File: src/rtl/dsp_mac_pkg.sv
// Shared definitions for the streaming pre-add / multiply / post-add engine:
// mode encodings, per-beat control bundle, saturation limits and width check.
package dsp_mac_pkg;

  localparam logic [1:0] MUL   = 2'b00;
  localparam logic [1:0] MAC   = 2'b01;
  localparam logic [1:0] MSUB  = 2'b10;
  localparam logic [1:0] ACC_C = 2'b11;

  localparam int SAT_MAX_W = 128;

  typedef struct packed {
    logic [1:0] mode;
    logic       carryin;
    logic       pre_sel;
    logic       pre_sub;
    logic       last;
  } beat_ctrl_t;

  // Largest positive (negative=0) or most negative (negative=1) value of a
  // width-bit two's complement number, returned zero-extended.
  function automatic logic [SAT_MAX_W-1:0] sat_limit(input int unsigned width,
                                                     input logic negative);
    logic [SAT_MAX_W-1:0] msb;
    msb = SAT_MAX_W'(1) << (width - 1);
    return negative ? msb : msb - SAT_MAX_W'(1);
  endfunction

  function automatic bit widths_ok(input int a_w, input int b_w, input int p_w);
    return p_w >= a_w + b_w + 1;
  endfunction

endpackage

File: src/rtl/dsp_mac_postadd.sv
// Final stage: post-adder with carry/overflow, optional clamping, the burst
// accumulator with its sticky overflow flag, and the output (P) register.
module dsp_mac_postadd
  import dsp_mac_pkg::*;
#(
  parameter int P_W      = 48,
  parameter bit SATURATE = 1'b0
) (
  input  logic           clk,
  input  logic           rst_n,
  input  logic           adv,
  input  logic           beat_valid,
  input  logic [1:0]     mode,
  input  logic           carryin,
  input  logic           last,
  input  logic [P_W-1:0] m,
  input  logic [P_W-1:0] c,
  output logic [P_W-1:0] p,
  output logic           carryout,
  output logic           ovf,
  output logic           out_valid,
  output logic           out_last
);

  localparam logic [P_W-1:0] SAT_MAX = P_W'(sat_limit(P_W, 1'b0));
  localparam logic [P_W-1:0] SAT_MIN = P_W'(sat_limit(P_W, 1'b1));

  logic [P_W-1:0] acc_reg;
  logic           sticky_reg;
  logic [P_W-1:0] op1, op2, res;
  logic [P_W:0]   sum;
  logic           cin, is_acc, ovf_now, ovf_tot;

  always_comb begin
    is_acc = (mode == MAC) || (mode == ACC_C);
    op1    = is_acc ? acc_reg : c;
    case (mode)
      MUL, MAC: op2 = m;
      MSUB:     op2 = ~m;
      default:  op2 = c;
    endcase
    // MSUB is C + ~M + !CARRYIN, i.e. a borrow-style subtract
    cin     = (mode == MSUB) ? !carryin : carryin;
    sum     = {1'b0, op1} + {1'b0, op2} + {{P_W{1'b0}}, cin};
    ovf_now = (op1[P_W-1] == op2[P_W-1]) && (sum[P_W-1] != op1[P_W-1]);
    res     = sum[P_W-1:0];
    if (SATURATE && ovf_now) begin
      res = op1[P_W-1] ? SAT_MIN : SAT_MAX;
    end
    ovf_tot = ovf_now | (is_acc & sticky_reg);
  end

  always_ff @(posedge clk or negedge rst_n) begin
    if (!rst_n) begin
      acc_reg    <= '0;
      sticky_reg <= 1'b0;
      p          <= '0;
      carryout   <= 1'b0;
      ovf        <= 1'b0;
      out_valid  <= 1'b0;
      out_last   <= 1'b0;
    end else if (adv) begin
      out_valid <= 1'b0;
      if (beat_valid) begin
        if (is_acc && !last) begin
          // mid-burst beat: fold into the accumulator, nothing emitted
          acc_reg    <= res;
          sticky_reg <= ovf_tot;
        end else begin
          out_valid <= 1'b1;
          p         <= res;
          carryout  <= sum[P_W];
          ovf       <= ovf_tot;
          out_last  <= last;
          if (is_acc) begin
            acc_reg    <= '0;
            sticky_reg <= 1'b0;
          end
        end
      end
    end
  end

endmodule

File: src/rtl/dsp_mac_pipe.sv
// Four-stage streaming MAC: input reg -> pre-add reg -> multiply reg -> P reg,
// the whole pipe stalling together under output backpressure.
module dsp_mac_pipe
  import dsp_mac_pkg::*;
#(
  parameter int A_W      = 18,
  parameter int B_W      = 18,
  parameter int P_W      = 48,
  parameter bit SATURATE = 1'b0
) (
  input  logic           clk,
  input  logic           rst_n,
  input  logic [A_W-1:0] a,
  input  logic [B_W-1:0] b,
  input  logic [B_W-1:0] d,
  input  logic [P_W-1:0] c,
  input  logic           carryin,
  input  logic           pre_sel,
  input  logic           pre_sub,
  input  logic [1:0]     mode,
  input  logic           in_valid,
  input  logic           in_last,
  output logic           in_ready,
  output logic [P_W-1:0] p,
  output logic           carryout,
  output logic           ovf,
  output logic           out_valid,
  output logic           out_last,
  input  logic           out_ready
);

  localparam int XW = B_W + 1;
  localparam int MW = A_W + B_W + 1;

  if (!widths_ok(A_W, B_W, P_W)) begin : g_width_check
    $error("dsp_mac_pipe: P_W must be at least A_W+B_W+1");
  end

  logic run_reg;
  logic adv;

  assign adv      = !out_valid | out_ready;
  assign in_ready = run_reg & adv;

  logic signed [A_W-1:0] a1_reg, a2_reg;
  logic signed [B_W-1:0] b1_reg, d1_reg;
  logic signed [XW-1:0]  x2_reg, pre_sum, x_sel;
  logic signed [MW-1:0]  prod;
  logic signed [P_W-1:0] m3_reg;

  // C, control and valid travel alongside the datapath through stages 1..3
  logic [P_W-1:0] c_reg     [3];
  beat_ctrl_t     ctrl_reg  [3];
  logic           valid_reg [3];

  genvar gi;
  for (gi = 0; gi < 3; gi++) begin : g_side
    logic [P_W-1:0] c_src;
    beat_ctrl_t     ctrl_src;
    logic           valid_src;
    if (gi == 0) begin : g_head
      assign c_src     = c;
      assign ctrl_src  = {mode, carryin, pre_sel, pre_sub, in_last};
      assign valid_src = in_valid & in_ready;
    end else begin : g_tail
      assign c_src     = c_reg[gi-1];
      assign ctrl_src  = ctrl_reg[gi-1];
      assign valid_src = valid_reg[gi-1];
    end
    always_ff @(posedge clk or negedge rst_n) begin
      if (!rst_n) begin
        c_reg[gi]     <= '0;
        ctrl_reg[gi]  <= '0;
        valid_reg[gi] <= 1'b0;
      end else if (adv) begin
        c_reg[gi]     <= c_src;
        ctrl_reg[gi]  <= ctrl_src;
        valid_reg[gi] <= valid_src;
      end
    end
  end

  always_comb begin
    pre_sum = ctrl_reg[0].pre_sub ? (XW'(d1_reg) - XW'(b1_reg))
                                  : (XW'(d1_reg) + XW'(b1_reg));
    x_sel   = ctrl_reg[0].pre_sel ? pre_sum : XW'(b1_reg);
  end

  assign prod = MW'(a2_reg) * MW'(x2_reg);

  always_ff @(posedge clk or negedge rst_n) begin
    if (!rst_n) begin
      run_reg <= 1'b0;
      a1_reg  <= '0;
      b1_reg  <= '0;
      d1_reg  <= '0;
      a2_reg  <= '0;
      x2_reg  <= '0;
      m3_reg  <= '0;
    end else begin
      run_reg <= 1'b1;
      if (adv) begin
        a1_reg <= a;
        b1_reg <= b;
        d1_reg <= d;
        a2_reg <= a1_reg;
        x2_reg <= x_sel;
        m3_reg <= P_W'(prod);
      end
    end
  end

  dsp_mac_postadd #(
    .P_W      (P_W),
    .SATURATE (SATURATE)
  ) u_postadd (
    .clk        (clk),
    .rst_n      (rst_n),
    .adv        (adv),
    .beat_valid (valid_reg[2]),
    .mode       (ctrl_reg[2].mode),
    .carryin    (ctrl_reg[2].carryin),
    .last       (ctrl_reg[2].last),
    .m          (m3_reg),
    .c          (c_reg[2]),
    .p          (p),
    .carryout   (carryout),
    .ovf        (ovf),
    .out_valid  (out_valid),
    .out_last   (out_last)
  );

endmodule

File: config.mk
export PLATFORM = ihp-sg13g2
export DESIGN_NAME = dsp_mac_pipe
export DESIGN_NICKNAME = d
export VERILOG_FILES = /design/src/rtl/dsp_mac_pkg.sv /design/src/rtl/dsp_mac_postadd.sv /design/src/rtl/dsp_mac_pipe.sv
export SDC_FILE = /design/constraint.sdc
export NUM_CORES = 2
export LEC_CHECK = 0
export ABC_AREA = 1
export BUFFER_PORTS_ARGS = -buffer_cell sg13g2_buf_4
export CORE_MARGIN = 18
export CORE_UTILIZATION = 50
export DETAILED_ROUTE_END_ITERATION = 10
export GPL_TIMING_DRIVEN = 0
export MAX_ROUTING_LAYER = Metal4
export PLACE_DENSITY_LB_ADDON = 0.1
export SLEW_MARGIN = 20
export SYNTH_ARGS = -nofsm -noshare
export SYNTH_HDL_FRONTEND = slang
export SYNTH_SLANG_ARGS = --single-unit
File: constraint.sdc
create_clock -name clk -period 5.9 [get_ports clk]
set_input_delay 1.18 -clock clk [delete_from_list [all_inputs] [get_ports clk]]
set_output_delay 1.18 -clock clk [all_outputs]
set_load 0.005 [all_outputs]
==> qor.csv <==
stage;metric;value;unit
layout;multi_input_area;37300;um2
placement;hpwl;125000;um
layout;num-fill-cells;7180;
sta;period_needed;4.62;ns
placement;placed_area;66600;um2
layout;stdcell_area;69600;um2
layout;areaGrowthSynthToFinish;11.6;%
floorplanning;core;124000;um2
layout;antenna_cells;0;
yosys;synth_xor_area_frac;0.178;
clocking;path_clk_slew;0.03;ns
route;drtAntennaViolNets;0;
yosys;ys.flop_type;dfrbpq_1;
yosys;synth_simple_gate_area_frac;0.262;
placement;port_buffers;164;
sta;fin_ws;1.28;ns
yosys;synth_seq_cells;391;
clocking;cts.sinks;391;
clocking;root_buffer;buf_16;
worst_setup_path;max_stage_delay;0.25;ns
sta;min_period_over_period;0.782;
route;wl;147000;um
yosys;synth.mux.area_fraction;0.0198;
sta;relSlewSlack;0.800;
clocking;numCtsBuffers;59;
yosys;synth_compound_area_frac;0.138;
clocking;post_cts_resized;0;
yosys;synth_nets;5008;
sta;finalHoldViolCount;0;
floorplanning;rows;93;
yosys;yosysMostFrequentCell;nand2_1;
placement;gp_congestion;0.622;
yosys;synth_top_cell_area_share;0.307;
layout;fin_nets;5485;
yosys;netlist_instances;4896;
sta;worst_pin_slew;0.502;ns
clocking;cts_buffer_depth;3;
clocking;cts_tree;built;
clocking;clk_latency;0.30;ns
worst_setup_path;slowest_stage;buf_1;
sta;rsz0062_at_grt;false;
sta;fin_setup_tns;0;ns
layout;largest_reg_flops;96;
layout;postLayoutCoreUtil;0.561;
job;cap_violations;0;
route;vias_per_cell;5.81;
worst_setup_path;cp-start-kind;flip-flop;
floorplanning;start_util;0.503;
global_routing;grt_pass1_vias;31300;
yosys;ys_types;36;
yosys;syn_avg_cell_area;12.7;um2
layout;drive_gt1_frac;0.0914;
route;num_vias;31300;
route;drt_iter0_markers;1752;
global_routing;grt_antenna_before_repair;1;
route;drc_errors;0;
floorplanning;dieWidth;389;um
floorplanning;io_pins;165;
floorplanning;dieArea;151000;um2
global_routing;grt_pass1_wl;220000;um
outcome;status;finished clean;
yosys;synthTopCellsByCount;nand2_1, inv_1, nor2_1;
layout;ff_latch_area;19200;um2
placement;dpl_worst_slack;1.28;ns
clocking;ctsHoldBuffers;0;
yosys;yosysWarnings;1;
min_path;hold_path.class;reg2reg;
min_path;holdPathStages;2;
floorplanning;die_h;389;um
yosys;synth_comb_area_leader;simple AND/OR/NAND/NOR gates;
worst_setup_path;worstPathMaxFanout;8;
global_routing;grt_max_degree;9;
yosys;syn_area;62400;um2
route;dr.pass1.iters;5;
worst_setup_path;crit_path_frequent_cell;nand2_2;
worst_setup_path;crit_type;reg2reg;
global_routing;grt-ovfl-total;0;
sta;drv_fanout;0;
sta;fin_worst_skew;0.0144;ns
route;wl_per_cell;27.3;um
yosys;netlist.top_cell.by_area;dfrbpq_1;
worst_setup_path;end_kind;flip-flop;
worst_setup_path;required;6.08;ns
worst_setup_path;arrival;4.80;ns
clocking;h-tree-depth;3;
sta;maxSlewViolCount;0;
sta;setup_viol;0;
global_routing;grtUsageTotal;0.170;
worst_setup_path;rr_worst_depth;38;
floorplanning;n_tap_cell;0;
clocking;cts_setup_buffers;0;
yosys;yosysSeqAreaShare;0.307;
sta;max_freq;217;MHz
yosys;ys_top_cells_by_area;dfrbpq_1, nand2_1, xnor2_1;
[layer usage]
metal	wire, um	part of all wire	global-route usage
Metal4	5050	0.034	0.00357
Metal5	0	0	-
Metal3	68100	0.46	0.210
Metal2	73500	0.50	0.287
[cell type report]
cell class,instances,share of cell area
sequential,391,0.275
buffer,226,0.0428
clock buffer,66,0.0430
timing repair buffer,416,0.0605
tie,1,0.000104
clock inverter,3,0.000235
inverter,533,0.0423
multi-input combinational,3745,0.536
[stage by stage]
stage / hold slack (ns) / std cells
finish: 0.289 / 5381
global route: 0.281 / 5381
CTS: 0.272 / 5381
detailed placement: 0.283 / 5312
global placement: 0.279 / 5060
floorplan: 0.267 / 4896
[path summary, 6_finish.rpt]
| check | from | endpoint | slack (ns) |
|---|---|---|---|
| min in group asynchronous | rst_n | x2_reg[16]$_DFFE_PN0P_ | 1.61 |
| worst max register to register | x2_reg[1]$_DFFE_PN0P_ | m3_reg[35]$_DFFE_PN0P_ | 1.28 |
| worst max-delay path | x2_reg[1]$_DFFE_PN0P_ | m3_reg[35]$_DFFE_PN0P_ | 1.28 |
| max in group asynchronous | rst_n | m3_reg[17]$_DFFE_PN0P_ | 3.17 |
| worst min register to register | u_postadd.acc_reg[7]$_DFFE_PN0P_ | u_postadd.acc_reg[7]$_DFFE_PN0P_ | 0.29 |
| worst min-delay path | u_postadd.acc_reg[7]$_DFFE_PN0P_ | u_postadd.acc_reg[7]$_DFFE_PN0P_ | 0.29 |
[cells by family (layout without fill, tap and decap cells)]
kind of cell,after synthesis,count (layout)
buf+inv,759,1244
simple gates,2033,2033
mux,68,68
other cells,1,1
compound gates,879,879
flops,391,391
xor+xnor,765,765
[worst max-delay path: cells and delay by family, from the launching register on]
family	cells	cell delay (ns)
AO/OA/AOI/OAI	2	0.25
XOR/XNOR	11	1.83
buffers and inverters	4	0.72
flip-flops	1	0.21
AND/OR/NAND/NOR	21	1.48
[cell usage in the layout, fill, tap and decap left out, drive strengths merged, types with 15 or more instances in the layout]
master	count
a221oi	35
nor2b	122
nand2b	147
dfrbpq	391
xnor2	402
buf	706
a21oi	450
nand2	951
nand3	139
a21o	100
nor2	521
o21ai	272
a22oi	22
inv	536
and2	106
xor2	363
or2	15
nor3	22
mux2	68
Power is not shown: default switching activity piles up to over one toggle a cycle in this logic, so the estimate is an artifact.
